===== src/rtl/seg_pkg.sv =====
// Shared types and constants for the 7-segment scan controller.
// The optional leading-zero mask helper is used only when SEG_SCAN_LZS_EN is defined.
package seg_pkg;

    typedef enum logic [1:0] {
        S_IDLE,
        S_ON,
        S_GAP
    } seg_state_t;

    localparam logic [6:0] SEG_OFF = 7'h7F;

    localparam int unsigned DIGITS_MIN = 2;
    localparam int unsigned DIGITS_MAX = 8;

    // Walks down from the top digit and marks zero nibbles until the first nonzero one.
    // Digit 0 is never marked.
    function automatic logic [DIGITS_MAX-1:0] lzs_mask(input logic [4*DIGITS_MAX-1:0] data,
                                                       input int unsigned digits);
        logic lead;
        lzs_mask = '0;
        lead     = 1'b1;
        for (int i = DIGITS_MAX - 1; i >= 1; i--) begin
            if (i < int'(digits)) begin
                if (lead && (data[4*i +: 4] == 4'h0)) begin
                    lzs_mask[i] = 1'b1;
                end else begin
                    lead = 1'b0;
                end
            end
        end
    endfunction

endpackage


===== src/rtl/seg_scan_div.sv =====
// Per-digit prescaler: counts 0..DIV-1 while not cleared and flags the terminal count.
module seg_scan_div #(
    parameter int unsigned DIV = 50000
) (
    input  logic clk,
    input  logic rst,
    input  logic clr,
    output logic tc
);

    localparam int unsigned W = (DIV > 1) ? $clog2(DIV) : 1;

    logic [W-1:0] cnt_q, cnt_d;

    assign tc = (cnt_q == W'(DIV - 1));

    always_comb begin
        cnt_d = cnt_q + W'(1);
        if (clr || tc) begin
            cnt_d = '0;
        end
    end

    always_ff @(posedge clk or posedge rst) begin
        if (rst) begin
            cnt_q <= '0;
        end else begin
            cnt_q <= cnt_d;
        end
    end

endmodule


===== src/rtl/seg_scan_ctrl.sv =====
// Double-buffered, time-multiplexed scan controller for common-anode 7-segment digits.
// Define SEG_SCAN_LZS_EN to add leading-zero suppression to the displayed mask.
module seg_scan_ctrl
    import seg_pkg::*;
#(
    parameter int unsigned DIGITS = 4,
    parameter int unsigned DIV    = 50000
) (
    input  logic                  clk,
    input  logic                  rst,
    input  logic                  en,
    input  logic                  wr_valid,
    output logic                  wr_ready,
    input  logic [4*DIGITS-1:0]   wr_data,
    input  logic [DIGITS-1:0]     wr_blank,
    output logic [3:0]            nib,
    input  logic [6:0]            seg_in,
    output logic [6:0]            seg_out,
    output logic [DIGITS-1:0]     an
);

    localparam int unsigned      DW     = $clog2(DIGITS);
    localparam logic [DW-1:0]    D_LAST = DW'(DIGITS - 1);

    seg_state_t               state_q, state_d;
    logic [DW-1:0]            dig_q, dig_d;
    logic [4*DIGITS-1:0]      pend_data_q;
    logic [DIGITS-1:0]        pend_mask_q;
    logic                     pend_v_q, pend_v_d;
    logic [4*DIGITS-1:0]      shd_data_q;
    logic [DIGITS-1:0]        shd_mask_q, new_mask;
    logic [3:0]               nib_q, nib_d;
    logic [4*DIGITS-1:0]      src_data;
    logic                     accept, swap, load_nib, tc;

    assign wr_ready = !pend_v_q;
    assign accept   = wr_valid && !pend_v_q;
    assign nib      = nib_q;

    seg_scan_div #(
        .DIV (DIV)
    ) u_div (
        .clk (clk),
        .rst (rst),
        .clr (state_q != S_ON),
        .tc  (tc)
    );

    always_comb begin
        state_d  = state_q;
        dig_d    = dig_q;
        swap     = 1'b0;
        load_nib = 1'b0;
        case (state_q)
            S_IDLE: begin
                swap = pend_v_q;
                if (en) begin
                    state_d  = S_ON;
                    dig_d    = '0;
                    load_nib = 1'b1;
                end
            end
            S_ON: begin
                if (!en) begin
                    state_d = S_IDLE;
                    dig_d   = '0;
                end else if (tc) begin
                    state_d = S_GAP;
                end
            end
            S_GAP: begin
                if (!en) begin
                    state_d = S_IDLE;
                    dig_d   = '0;
                end else begin
                    state_d  = S_ON;
                    load_nib = 1'b1;
                    // Frame boundary is the only point where a new image may be swapped in.
                    if (dig_q == D_LAST) begin
                        dig_d = '0;
                        swap  = pend_v_q;
                    end else begin
                        dig_d = dig_q + DW'(1);
                    end
                end
            end
            default: begin
                state_d = S_IDLE;
                dig_d   = '0;
            end
        endcase
    end

    always_comb begin
        src_data = swap ? pend_data_q : shd_data_q;
        nib_d    = nib_q;
        if (load_nib) begin
            nib_d = 4'(src_data >> {dig_d, 2'b00});
        end
        pend_v_d = pend_v_q;
        if (accept) begin
            pend_v_d = 1'b1;
        end else if (swap) begin
            pend_v_d = 1'b0;
        end
    end

`ifdef SEG_SCAN_LZS_EN
    logic [4*DIGITS_MAX-1:0] lz_data;
    logic [DIGITS_MAX-1:0]   lz_mask;
    always_comb begin
        lz_data                = '0;
        lz_data[4*DIGITS-1:0]  = pend_data_q;
        lz_mask                = lzs_mask(lz_data, DIGITS);
        new_mask               = pend_mask_q | lz_mask[DIGITS-1:0];
    end
`else
    assign new_mask = pend_mask_q;
`endif

    always_ff @(posedge clk or posedge rst) begin
        if (rst) begin
            state_q     <= S_IDLE;
            dig_q       <= '0;
            pend_data_q <= '0;
            pend_mask_q <= '0;
            pend_v_q    <= 1'b0;
            shd_data_q  <= '0;
            shd_mask_q  <= '1;
            nib_q       <= 4'h0;
        end else begin
            state_q  <= state_d;
            dig_q    <= dig_d;
            pend_v_q <= pend_v_d;
            nib_q    <= nib_d;
            if (accept) begin
                pend_data_q <= wr_data;
                pend_mask_q <= wr_blank;
            end
            if (swap) begin
                shd_data_q <= pend_data_q;
                shd_mask_q <= new_mask;
            end
        end
    end

    always_comb begin
        an = '1;
        if (state_q == S_ON) begin
            an[dig_q] = 1'b0;
        end
    end

    assign seg_out = ((state_q != S_ON) || shd_mask_q[dig_q]) ? SEG_OFF : seg_in;

endmodule


===== config.mk =====
export PLATFORM = ihp-sg13g2
export DESIGN_NAME = seg_scan_ctrl
export DESIGN_NICKNAME = d
export VERILOG_FILES = /design/src/rtl/seg_pkg.sv /design/src/rtl/seg_scan_div.sv /design/src/rtl/seg_scan_ctrl.sv
export SDC_FILE = /design/constraint.sdc
export NUM_CORES = 1
export LEC_CHECK = 0
export ABC_AREA = 1
export BUFFER_PORTS_ARGS = -buffer_cell sg13g2_buf_2
export CAP_MARGIN = 20
export CORE_MARGIN = 17
export CORE_UTILIZATION = 56
export CTS_CLUSTER_DIAMETER = 30
export CTS_CLUSTER_SIZE = 4
export DETAILED_ROUTE_END_ITERATION = 8
export HOLD_SLACK_MARGIN = 0.03
export MAX_ROUTING_LAYER = Metal4
export PLACE_DENSITY = 0.79
export SYNTH_ARGS = -nofsm -noshare
export SYNTH_HDL_FRONTEND = slang
export SYNTH_SLANG_ARGS = --single-unit

===== constraint.sdc =====
create_clock -name clk -period 1.94 [get_ports clk]
set_clock_uncertainty 0.2 [all_clocks]
set_input_delay 0.097 -clock clk [delete_from_list [all_inputs] [get_ports clk]]
set_output_delay 0.097 -clock clk [all_outputs]
set_load 0.01 [all_outputs]

* Word-level counts from Yosys, hierarchy flattened
Index checks and enable logic that the tools add are counted.
Storage, ports and cells: output and inout bits 16, register bits after elaboration 65
Cells by class: bitwise logic cells 1, equal/unequal tests 7, reduce and logical (&&, ||, !) cells 9, add/subtract/negate cells 2, mux-type cells 25, shifts and indexed selects 1, $lt $le $gt $ge 2
Operators by type and width (count):
- $mux 16 | 2
- $add 16x1->16 const B | 1
- $eq 16x16->1 const B | 1
- $shr 16x4->4 | 1
- $mux 2 | 7
- $pmux 2 s3 | 2
- $mux 1 | 9
- $mux 7 | 1
- $eq 2x2->1 const B | 2
- $mux 4 | 1
- $not 4->4 | 1
- $lt 2x3->1 const B | 1
- $ne 3x2->1 const B | 1
- $add 2x1->2 const B | 1
- $bmux 1 s2 | 1
- $demux 1 s2 | 1
- $eq 2x1->1 const B | 1
- $ge 2x1->1 const B | 1
- $logic_and 1x1->1 | 2
- $logic_not 2->1 | 1
- $logic_or 1x1->1 | 2
- $ne 2x1->1 const B | 1
- $ne 2x2->1 const B | 1
- $pmux 1 s2 | 1
- other kinds (4) | 4

* Depth between registers and ports, before layout
Gate-level depths: netlist (run 1).
word-level depth 6, gate-level depth with buffers 12, mapped depth without buffers 12

* By module
From an unflattened synthesis (run 1), not the netlist that was laid out.
Unflattened totals: cell total of the unflattened synthesis 309, area total of the unflattened synthesis 5396.0 µm²
By module, submodules not included:
- seg_scan_ctrl | area each 4037.0 µm², times used 1, cells an instance 224
- seg_scan_div | area each 1359.0 µm², times used 1, cells an instance 85

* Worst setup path before layout (run 1)
OpenSTA, ideal clock, no wires.
path kind register -> register, start reg u_div.cnt_q[0], end reg u_div.cnt_q[15], path buffers 0, stages on the path, launching flop included 10, library setup time 119 ps, arrival time 1194 ps, slack 427 ps, clock period less this slack 1513 ps, data required time 1621 ps, path through dfrbpq_1 > nand2_2 > nor3_2 > nand4_1 > nor3_2 > nand4_1 > nor3_2 > nand2_2 > nand2b_2 > nor2b_2
Between the ends: longest elaborated chain between the ends 3
RTL lines:
- start: declaration | line seg_scan_div.sv:13 | logic [W-1:0] cnt_q, cnt_d;
- start signal: assignment | line seg_scan_div.sv:28 | cnt_q <= cnt_d;
- branches (longest 2 deep; another with $add 16x1->16)
- $mux 16 (*) | line seg_scan_div.sv:19 | if (clr || tc) begin
- named net u_div.cnt_d[15] | line seg_scan_div.sv:13
Mark *: on every way through the listed nets, which the timed path passes. A chain may end at the register's enable or synchronous reset.

* Final worst setup path (run 1)
start reg dig_q[0], end reg nib_q[3], in the netlist nib[3]
Between the ends: longest elaborated chain between the ends 6
RTL lines:
- start: declaration | line seg_scan_ctrl.sv:26 | logic [DW-1:0] dig_q, dig_d;
- start signal: assignment | line seg_scan_ctrl.sv:133 | dig_q <= dig_d;
- $eq 2x2->1 | line seg_scan_ctrl.sv:79 | if (dig_q == D_LAST) begin
- $mux 1 | line seg_scan_ctrl.sv:79
- $mux 1 | line seg_scan_ctrl.sv:72 | if (!en) begin
- $pmux 1 s2 | line seg_scan_ctrl.sv:54 | case (state_q)
- $mux 16
- named net src_data[7] | line seg_scan_ctrl.sv:33 | logic [4*DIGITS-1:0] src_data;
- $shr 16x4->4 | line seg_scan_ctrl.sv:98 | nib_d = 4'(src_data >> {dig_d, 2'b00});
- end signal: assignment | line seg_scan_ctrl.sv:135 | nib_q <= nib_d;
- end: declaration | line seg_scan_ctrl.sv:32 | logic [3:0] nib_q, nib_d;
The timed path passes the listed nets, and every way through them passes these cells.

==> impl_results.md, run 1 <==
- DP HPWL: 6424 um
- Final setup TNS: 0 ps
- First-pass iteration count of the detailed router: 4
- Die Wd: 130.7 um
- Vias in the first global route: 2326
- Multi-input gate area in the final layout: 1820 um^2
- Drt total wl: 8609 um
- Post-layout util: 73.76%
- # rows: 25
- Clk slew on worst S/H paths: 30 ps
- Ys flop type: dfrbpq_1
- Largest net degree at the start of global routing: 17
- Post-route cell area: 6692 um^2
- Routability cong.: 0.7054
- FF/Latch Area: about 3200 um^2
- Die Height: 130.7 um
- List of most frequent post-synthesis cells: dfrbpq_1, nor2_1, inv_1
- Unique masters post-synth: 24
- Crit path capture type: flop
- Worst-margin pin slew: approximately 280 ps
- Max-fanout violation count: 1
- Antenna violations before repair: 0
- CTS buffer count: 17
- Peak supply drop: 6.303 mV
- Tap cells: 0
- # IOs: 47
- ANT nets after route: 0
- DP Worst Slack: around 230 ps
- Layout area overhead: 27.70%
- Post-synth top area share: 60.77%
- Worst relative slew slack: 88.84%
- CTS max path bufs: 2
- Post-Syn Area: 5240 um^2
- Final nets: approximately 420
- Synth area leader: dfrbpq_1
- # fillers: 381
- Clock Sinks: 65
- Global route overflow: 0
- Max FO, Critical Path: 6
- Post-route setup slack: around 210 ps
- Post-CTS sizing: 0
- Yosys warning count: 1
- Slew Viols, Final: 0
- Setup bufs post-CTS: 0
- Status: finished, violations left
- Req. time, crit path: 1940 ps
- Max-cap violations: 0
- Layout cell share with drive strength beyond 1: 17.78%
- Final setup vio count: 0
- Initial Utilization: 57.76%
- Fmax: approximately 0.58 GHz
- WL Metal3: 3882 um
- CTS H-tree depth: 4
- Metal4 Routed Length: approximately 45 um
- Clock root buffer: buf_4
- Placed Area: 5777 um^2
- Critical path class: reg -> reg
- Fin crit period: approximately 1700 ps
- Drt first-iter violations: just under 100
- Endpoints failing hold: 0
- First-pass GRT wire length: 14100 um
- Core area: around 9000 um^2
- Clk Latency, worst-skew pair: about 330 ps
- Post-Synthesis Cells: 282
- Power Dens Cells: 607.8 nW/um^2
- Via count: 2161
- Wirelength per Cell: 21.26 um
- Via density per instance: between 5 and 6
- Sequential share of the synthesized area: 60.77%
- Hold Buf Count CTS: 27
- Synth area leaders: dfrbpq_1, mux2_1, nor2_1
- #FFs+latches synth: 65
- RSZ-0062 raised after global routing: false
- CTS tree: built
- Count leader, synth: dfrbpq_1
- Total leakage power: 200.9 nW
- IO Port Bufs: 46
- Gr usage total: 10.37%
- Worst setup SP type: flop
- Die area: 17090 um^2
- Ant diodes: 0
- Syn Nets: 313
- Metal2 WL: 4682 um
- Hold crit path type: reg -> reg
- Final Cycle Share: between 80 and 90%
- Failing checks: max-fanout violations
- DRC Markers: 0
- CP Data Arrival Time: 1730 ps
- Synth Area per Inst: 18.58 um^2
worst paths after layout:
kind	startpoint	to	slack, ps	cells past startpoint
worst max-delay path	dig_q[0]	nib[3]	210	9
worst min-delay path	new_mask[0]	shd_mask_q[0]	80	1
worst max register to register	dig_q[0]	nib[3]	210	9
worst min register to register	new_mask[0]	shd_mask_q[0]	80	1
max in group asynchronous	rst	shd_data_q[1]	780	5
min in group asynchronous	rst	new_mask[0]	250	3
metrics by stage:
step           total power [mW]  hold slack [ps]  std cells
5_1_grt                   4.233            88.86        405
6_report                  4.067            79.03        405
2_1_floorplan             2.818            11.14        282
3_3_place_gp              2.987            71.33        346
3_5_place_dp              3.000            74.37        346
4_1_cts                   4.087            83.67        405
worst max-delay path: stages (launching register included):
cell and delay, ps:
dfrbpq_1 240, nand2_1 110, o21ai_1 150, nand2_1 190, buf_1 200, mux2_1 180, nand2b_1 80, nand3_1 100
and2_1 90, a21oi_1 60
layout make-up:
| type | count | area share [%] |
|---|---|---|
| repair buffers | 97 | 15.43 |
| clock buffers | 17 | 5.857 |
| clock inverters | 15 | 1.220 |
| inverters | 33 | 2.711 |
| flip-flops and latches | 65 | 47.59 |
| multi-input cells | 178 | 27.20 |
layer usage:
layer   global-route usage [%]  up-vias  share of wire [%]
Metal5                       -        -                  0
Metal4                       0        0               0.52
Metal3                   11.89       12                 45
Metal2                   18.68      948                 54
Metal1                       -     1201                  -
where the power goes:
group	total, mW	switching [mW]	internal, mW
clock	1.03	0.382	0.644
combinational	0.637	0.268	0.369
sequential	2.40	0.0961	2.31
cells in the final DEF (no fill, tap or decap):
cell type      instances
nor2_1                36
nor4_1                 2
buf_2                 46
a21oi_1               11
inv_2                  1
nand2_2                2
mux2_1                28
nand3_1               11
dfrbpq_1              65
and2_1                 5
and3_1                 1
inv_1                 47
nand2_1               19
nand2b_2               1
a21oi_2                1
buf_8                 16
nand2b_1              24
buf_4                  1
nor2b_2                1
nand4_1                2
buf_1                 24
o21ai_1               13
dlygate4sd3_1         27
nor2b_1                3
nor3_2                 3
nor3_1                15
sequential cells by signal, summed over array words and instances, names as in the netlist:
signal       cells
shd_data_q      16
u_div.cnt_q     16
nib              4
state_q          2
new_mask         4
pend_data_q     16
pend_v_q         1
shd_mask_q       4
dig_q            2
cells by family (layout without fill, tap and decap cells):
logic type / Yosys count / count (layout) / share of synthesized area, %
and+or+nand+nor: 125 / 125 / 20.60
muxes: 28 / 28 / 9.695
AOI/OAI and AO/OA: 25 / 25 / 4.432
DFF: 65 / 65 / 60.77
buffers and inverters: 39 / 162 / 4.501
(Power assumes the default switching activity.)
==> run 2, diff against run 1 <==
--- a/config.mk
+++ b/config.mk
@@ -8,6 +8,7 @@
 export ABC_AREA = 1
 export BUFFER_PORTS_ARGS = -buffer_cell sg13g2_buf_2
 export CAP_MARGIN = 20
+export CORE_ASPECT_RATIO = 0.6
 export CORE_MARGIN = 17
 export CORE_UTILIZATION = 56
 export CTS_CLUSTER_DIAMETER = 30
==> impl_results.md, run 2 (synthesis results as in run 1) <==
- Layout area overhead: 27.42%
- CTS tree: built
- Post-route setup slack: ~140 ps
- Critical path class: reg -> reg
- Worst Hold Slack: 61.26 ps
- Cell family with most CP delay: simple AND/OR/NAND/NOR gates
- Critical path's largest stage delay: 240 ps
- Crit-path cells: nand2_1, o21ai_1, nand2_2, buf_1, mux2_1, nand2b_1, nand3_1, and2_1, a21oi_1
- Max-cap violations: 0
- DRC Markers: 0
- # rows: 19
- WHS Path Cells: 4
- Slowest-stage cell, CP: dfrbpq_1
- Clk Latency, worst-skew pair: 330 ps
- Worst setup SP type: flop
- CP bufs+invs: 1
- Worst relative slew slack: about 88%
- Fmax: 0.5566 GHz
- Global route overflow: 0
- Power Dens Cells: 615.2 nW/um^2
- WL Metal3: 4533 um
- First-pass GRT wire length: roughly 15000 um
- Largest net degree at the start of global routing: 17
- DP Worst Slack: 203.7 ps
- Drt total wl: ~9600 um
- Core area: 8929 um^2
- IO Port Bufs: 46
- Worst-margin pin slew: 308.4 ps
- Largest regs: pend_data_q: 16 flops, shd_data_q: 16 flops, u_div.cnt_q: 16 flops
- Tap cells: 0
- ANT nets after route: 0
- Most common cell after layout, fill and taps aside: dfrbpq_1
- Fin crit period: 1797 ps
- Max FO, Critical Path: 6
- Initial Utilization: around three fifths
- Final nets: around 420
- Die area: 17310 um^2
- Clock Sinks: 65
- Metal4 Routed Length: between 150 and 200 um
- Slew Viols, Final: 0
- DP HPWL: 6756 um
- Final Cycle Share: 92.62%
- Wirelength per Cell: 23.79 um
- Die Height: 108.9 um
- FF/Latch Area: between 3000 and 4000 um^2
- Worst path depth: 9
- Ant diodes: 0
- Routability cong.: between 0.7 and 0.8
- Peak supply drop: 16.21 mV
- Antenna violations before repair: 0
- Crit path capture type: flop
- Multi-input gate area in the final layout: 1823 um^2
- First-pass iteration count of the detailed router: 4
- Worst-case reg-to-reg path depth: 9
- Metal2 WL: 4902 um
- Setup bufs post-CTS: 0
- Via density per instance: about 5.6
- Failing checks: max-fanout violations
- Final setup TNS: 0 ps
- Vias in the first global route: 2436
- Status: finished, violations left
- Req. time, crit path: between 1500 and 2000 ps
- Total leakage power: a little under 200 nW
- Gr usage total: between 10% and 20%
- CTS max path bufs: 2
- Post-layout util: around 75%
- CTS H-tree depth: 4
- Drt first-iter violations: 100
- CTS buffer count: 17
- Commonest cells after routing, fill and taps aside: dfrbpq_1, buf_2, inv_1, nor2_1, mux2_1
- Via count: 2259
- Hold crit path type: in -> reg
- CP Data Arrival Time: 1790 ps
- # fillers: 370
- # IOs: 47
- Endpoints failing hold: 0
- Max-fanout violation count: 1
- Clk slew on worst S/H paths: 30 ps
- Final setup vio count: 0
- Clock root buffer: buf_4
- Die Wd: 158.9 um
- Layout cell share with drive strength beyond 1: 18.86%
## run 2: cell count changes in the layout (fill, tap and decap cells not counted), sizes merged
cell,change
buf,-1
dlygate4sd3,-1
## run 2: area by class of cell
class | instances | area share (%)
clock buffers | 17 | 5.870
repair buffers | 95 | 15.19
inverters | 33 | 2.717
flip-flops and latches | 65 | 47.69
clock inverters | 15 | 1.223
multi-input cells | 178 | 27.31
## run 2: tightest hold or removal path: stages
cell     delay [ps]
buf_2            60
nand2_1         180
buf_1           160
a21oi_1          70
## run 2: routing by layer
metal	global-route usage, %	vias to the layer above	part of all wire, %
Metal5	-	-	0
Metal4	0	0	1.6
Metal3	13.11	40	47
Metal2	19.04	1022	51
Metal1	-	1197	-
## run 2: timing repair
item,CTS,global route
hold buffers,26,0
resized for setup,0,1
endpoints found under the setup margin,0,2
hold endpoints to repair,30,0
## run 2: where the power goes
part	internal, mW	switching [mW]	total, mW
sequential	2.31	0.105	2.41
combinational	0.369	0.291	0.661
clock	0.644	0.391	1.03
total	3.32	0.786	4.11
## run 2: final timing paths
check / start / endpoint / slack, ps
hold reg to reg: new_mask[3] / shd_mask_q[3] / 80
max in group asynchronous: rst / u_div.cnt_q[5] / 750
min in group asynchronous: rst / u_div.cnt_q[15] / 260
setup / recovery: dig_q[0] / nib[1] / 140
hold / removal: wr_valid / pend_data_q[15] / 60
setup reg to reg: dig_q[0] / nib[1] / 140
## run 2: metrics by stage
step / instances / total power [mW] / instance area [um^2]
finish: 403 / 4.108 / 6677
global route: 403 / 4.273 / 6677
CTS: 403 / 4.104 / 6673
detailed placement: 345 / 3.012 / 5775
global placement: 345 / 2.991 / 5775
floorplan: 282 / 2.818 / 5240
==> run 3, diff against run 2 <==
--- a/config.mk
+++ b/config.mk
@@ -6,17 +6,18 @@
 export NUM_CORES = 1
 export LEC_CHECK = 0
 export ABC_AREA = 1
-export BUFFER_PORTS_ARGS = -buffer_cell sg13g2_buf_2
 export CAP_MARGIN = 20
 export CORE_ASPECT_RATIO = 0.6
 export CORE_MARGIN = 17
-export CORE_UTILIZATION = 56
+export CORE_UTILIZATION = 60
 export CTS_CLUSTER_DIAMETER = 30
 export CTS_CLUSTER_SIZE = 4
 export DETAILED_ROUTE_END_ITERATION = 8
+export DONT_BUFFER_PORTS = 1
 export HOLD_SLACK_MARGIN = 0.03
 export MAX_ROUTING_LAYER = Metal4
-export PLACE_DENSITY = 0.79
+export PLACE_DENSITY = 0.78
+export SLEW_MARGIN = 20
 export SYNTH_ARGS = -nofsm -noshare
 export SYNTH_HDL_FRONTEND = slang
 export SYNTH_SLANG_ARGS = --single-unit
==> impl_results.md, run 3 (synthesis results as in run 1) <==
- Status: finished, violations left
- Failing checks: max-fanout violations
- # IOs: 47
- RSZ-0062 raised after global routing: false
- First-pass iteration count of the detailed router: 4
- Die area: around 16000 um^2
- Global route overflow: 0
- Crit-path cells: nand2_1, o21ai_1, nand2_1, buf_2, buf_1, o21ai_1, nand2b_1, nand3_1, and2_1, a21oi_1
- Clk slew on worst S/H paths: 30 ps
- Worst-case reg-to-reg path depth: 10
- Hold_sp: wr_data[1]
- Worst relative slew slack: 86.33%
- Clock root buffer: buf_4
- Max-fanout violation count: 1
- Metal3 usage: ~15%
- Final setup vio count: 0
- CTS buffer count: 17
- Drt first-iter violations: slightly above 80
- Largest regs: pend_data_q: 16 flops, shd_data_q: 16 flops, u_div.cnt_q: 16 flops
- Antenna violations before repair: 0
- Max-cap violations: 0
- Final setup TNS: 0 ps
- Critical path class: reg -> reg
- Fmax: 0.5726 GHz
- Largest net degree at the start of global routing: 17
- Initial Utilization: between 60% and 70%
- Clk Latency, worst-skew pair: 330 ps
- Routability cong.: between 0.6 and 0.7
- ANT nets after route: 0
- Commonest cells after routing, fill and taps aside: dfrbpq_1, inv_1, nor2_1, mux2_1, dlygate4sd3_1
- Metal2 Use GR: 18.59%
- Layout cell share with drive strength beyond 1: 8.333%
- Final Cycle Share: 90.03%
- Setup bufs post-CTS: 0
- WHS Path Cells: 2
- Ant diodes: 0
- Endpoints failing hold: 0
- Wirelength per Cell: 25.90 um
- DRC Markers: 0
- Slowest-stage cell, CP: dfrbpq_1
- Die Height: 106.4 um
- DP HPWL: 6554 um
- Req. time, crit path: 1930 ps
- Gr usage total: a little under an eighth
- Via density per instance: 5.833
- Power Total: about 4.1 mW
- Drt total wl: 9325 um
- GRT Metal4 Usage: 0%
- Worst Hold Slack: 60.43 ps
- CTS tree: built
- First-pass GRT wire length: 14740 um
- IO Port Bufs: 0
- CTS H-tree depth: 4
- CTS max path bufs: 2
- Reg-to-Reg End: nib[3]
- Post-route setup slack: ~190 ps
- Core area: 8165 um^2
- Hold crit path type: in -> reg
- Cell family with most CP delay: simple AND/OR/NAND/NOR gates
- Hold EP: pend_data_q[1]
- Via count: 2100
- Vias in the first global route: ~2300
- Layout area overhead: 20.36%
- Peak supply drop: roughly 9.4 mV
- Total leakage power: ~160 nW
- Fin crit period: 1747 ps
- CP bufs+invs: 2
- Clock Sinks: 65
- R2R Path Start: dig_q[0]
- # rows: 18
- Slew Viols, Final: 0
- Worst-margin pin slew: 342.6 ps
- Max FO, Critical Path: 7
- CP Data Arrival Time: between 1500 and 2000 ps
- Die Wd: 154.6 um
- GRT Max-Usage Layer: Metal2
- Final nets: about 380
- Most common cell after layout, fill and taps aside: dfrbpq_1
- Crit path capture type: flop
- Critical path's largest stage delay: 250 ps
- Worst setup SP type: flop
- Power Dens Cells: roughly 640 nW/um^2
- DP Worst Slack: 223.2 ps
- FF-to-FF setup slack: 190 ps
- Tap cells: 0
[run 3: changes by cell type in the layout (fill, tap and decap cells not counted)]
cell | previous run | this run
nor4_1 | 2 | 1
nor4_2 | 0 | 1
nand2_1 | 18 | 19
buf_1 | 20 | 21
dlygate4sd3_1 | 26 | 28
nand2_2 | 3 | 2
buf_2 | 49 | 3
[run 3: worst max-delay path by stage]
| stage | from | endpoint | depth (start not counted) |
|---|---|---|---|
| floorplan | rst | dig_q[0] | 1 |
| global placement | u_div.cnt_q[0] | u_div.cnt_q[15] | 9 |
| detailed placement | dig_q[0] | nib[3] | 10 |
| CTS | state_q[0] | seg_out[2] | 6 |
| global route | dig_q[0] | nib[3] | 10 |
| finish | dig_q[0] | nib[3] | 10 |
[run 3: worst reg2reg max path, stage delays in order (launching register included)]
cell and delay (ps):
dfrbpq_1 250, nand2_1 110, o21ai_1 140, nand2_1 110
buf_2 140, buf_1 160, o21ai_1 140, nand2b_1 100
nand3_1 90, and2_1 90, a21oi_1 80
[run 3: metrics by stage]
stage / cells / area [um^2] / utilization [%]
floorplan: 282 / 5240 / -
global placement: 300 / 5363 / 65.69
detailed placement: 300 / 5363 / 65.69
CTS: 360 / 6294 / 77.09
global route: 360 / 6307 / 77.24
finish: 360 / 6307 / 77.24
[run 3: layout make-up]
class / count / area [um^2]
timing repair buffer: 52 / 636.9
clock inverter: 15 / 81.65
multi-input combinational: 178 / 1831
sequential: 65 / 3184
clock buffer: 17 / 391.9
fill: 321 / 1858
inverter: 33 / 181.4
[run 3: power by group]
group	total, mW	switching [mW]	internal (mW)
clock	1.04	0.399	0.643
sequential	2.43	0.117	2.31
combinational	0.591	0.268	0.323
total	4.06	0.784	3.27
[run 3: repair_timing]
item / 4_1_cts / 5_1_grt
endpoints found under the hold margin: 49 / 0
resized for setup: 0 / 2
hold buffers: 28 / 0
endpoints found under the setup margin: 0 / 8
[run 3: layer usage]
layer | vias to the layer above | share of wire [%] | routed length [um]
Metal4 | 0 | 1.4 | 135
Metal1 | 1111 | - | -
Metal3 | 32 | 51 | 4740
Metal2 | 957 | 48 | 4449
Metal5 | - | 0 | 0
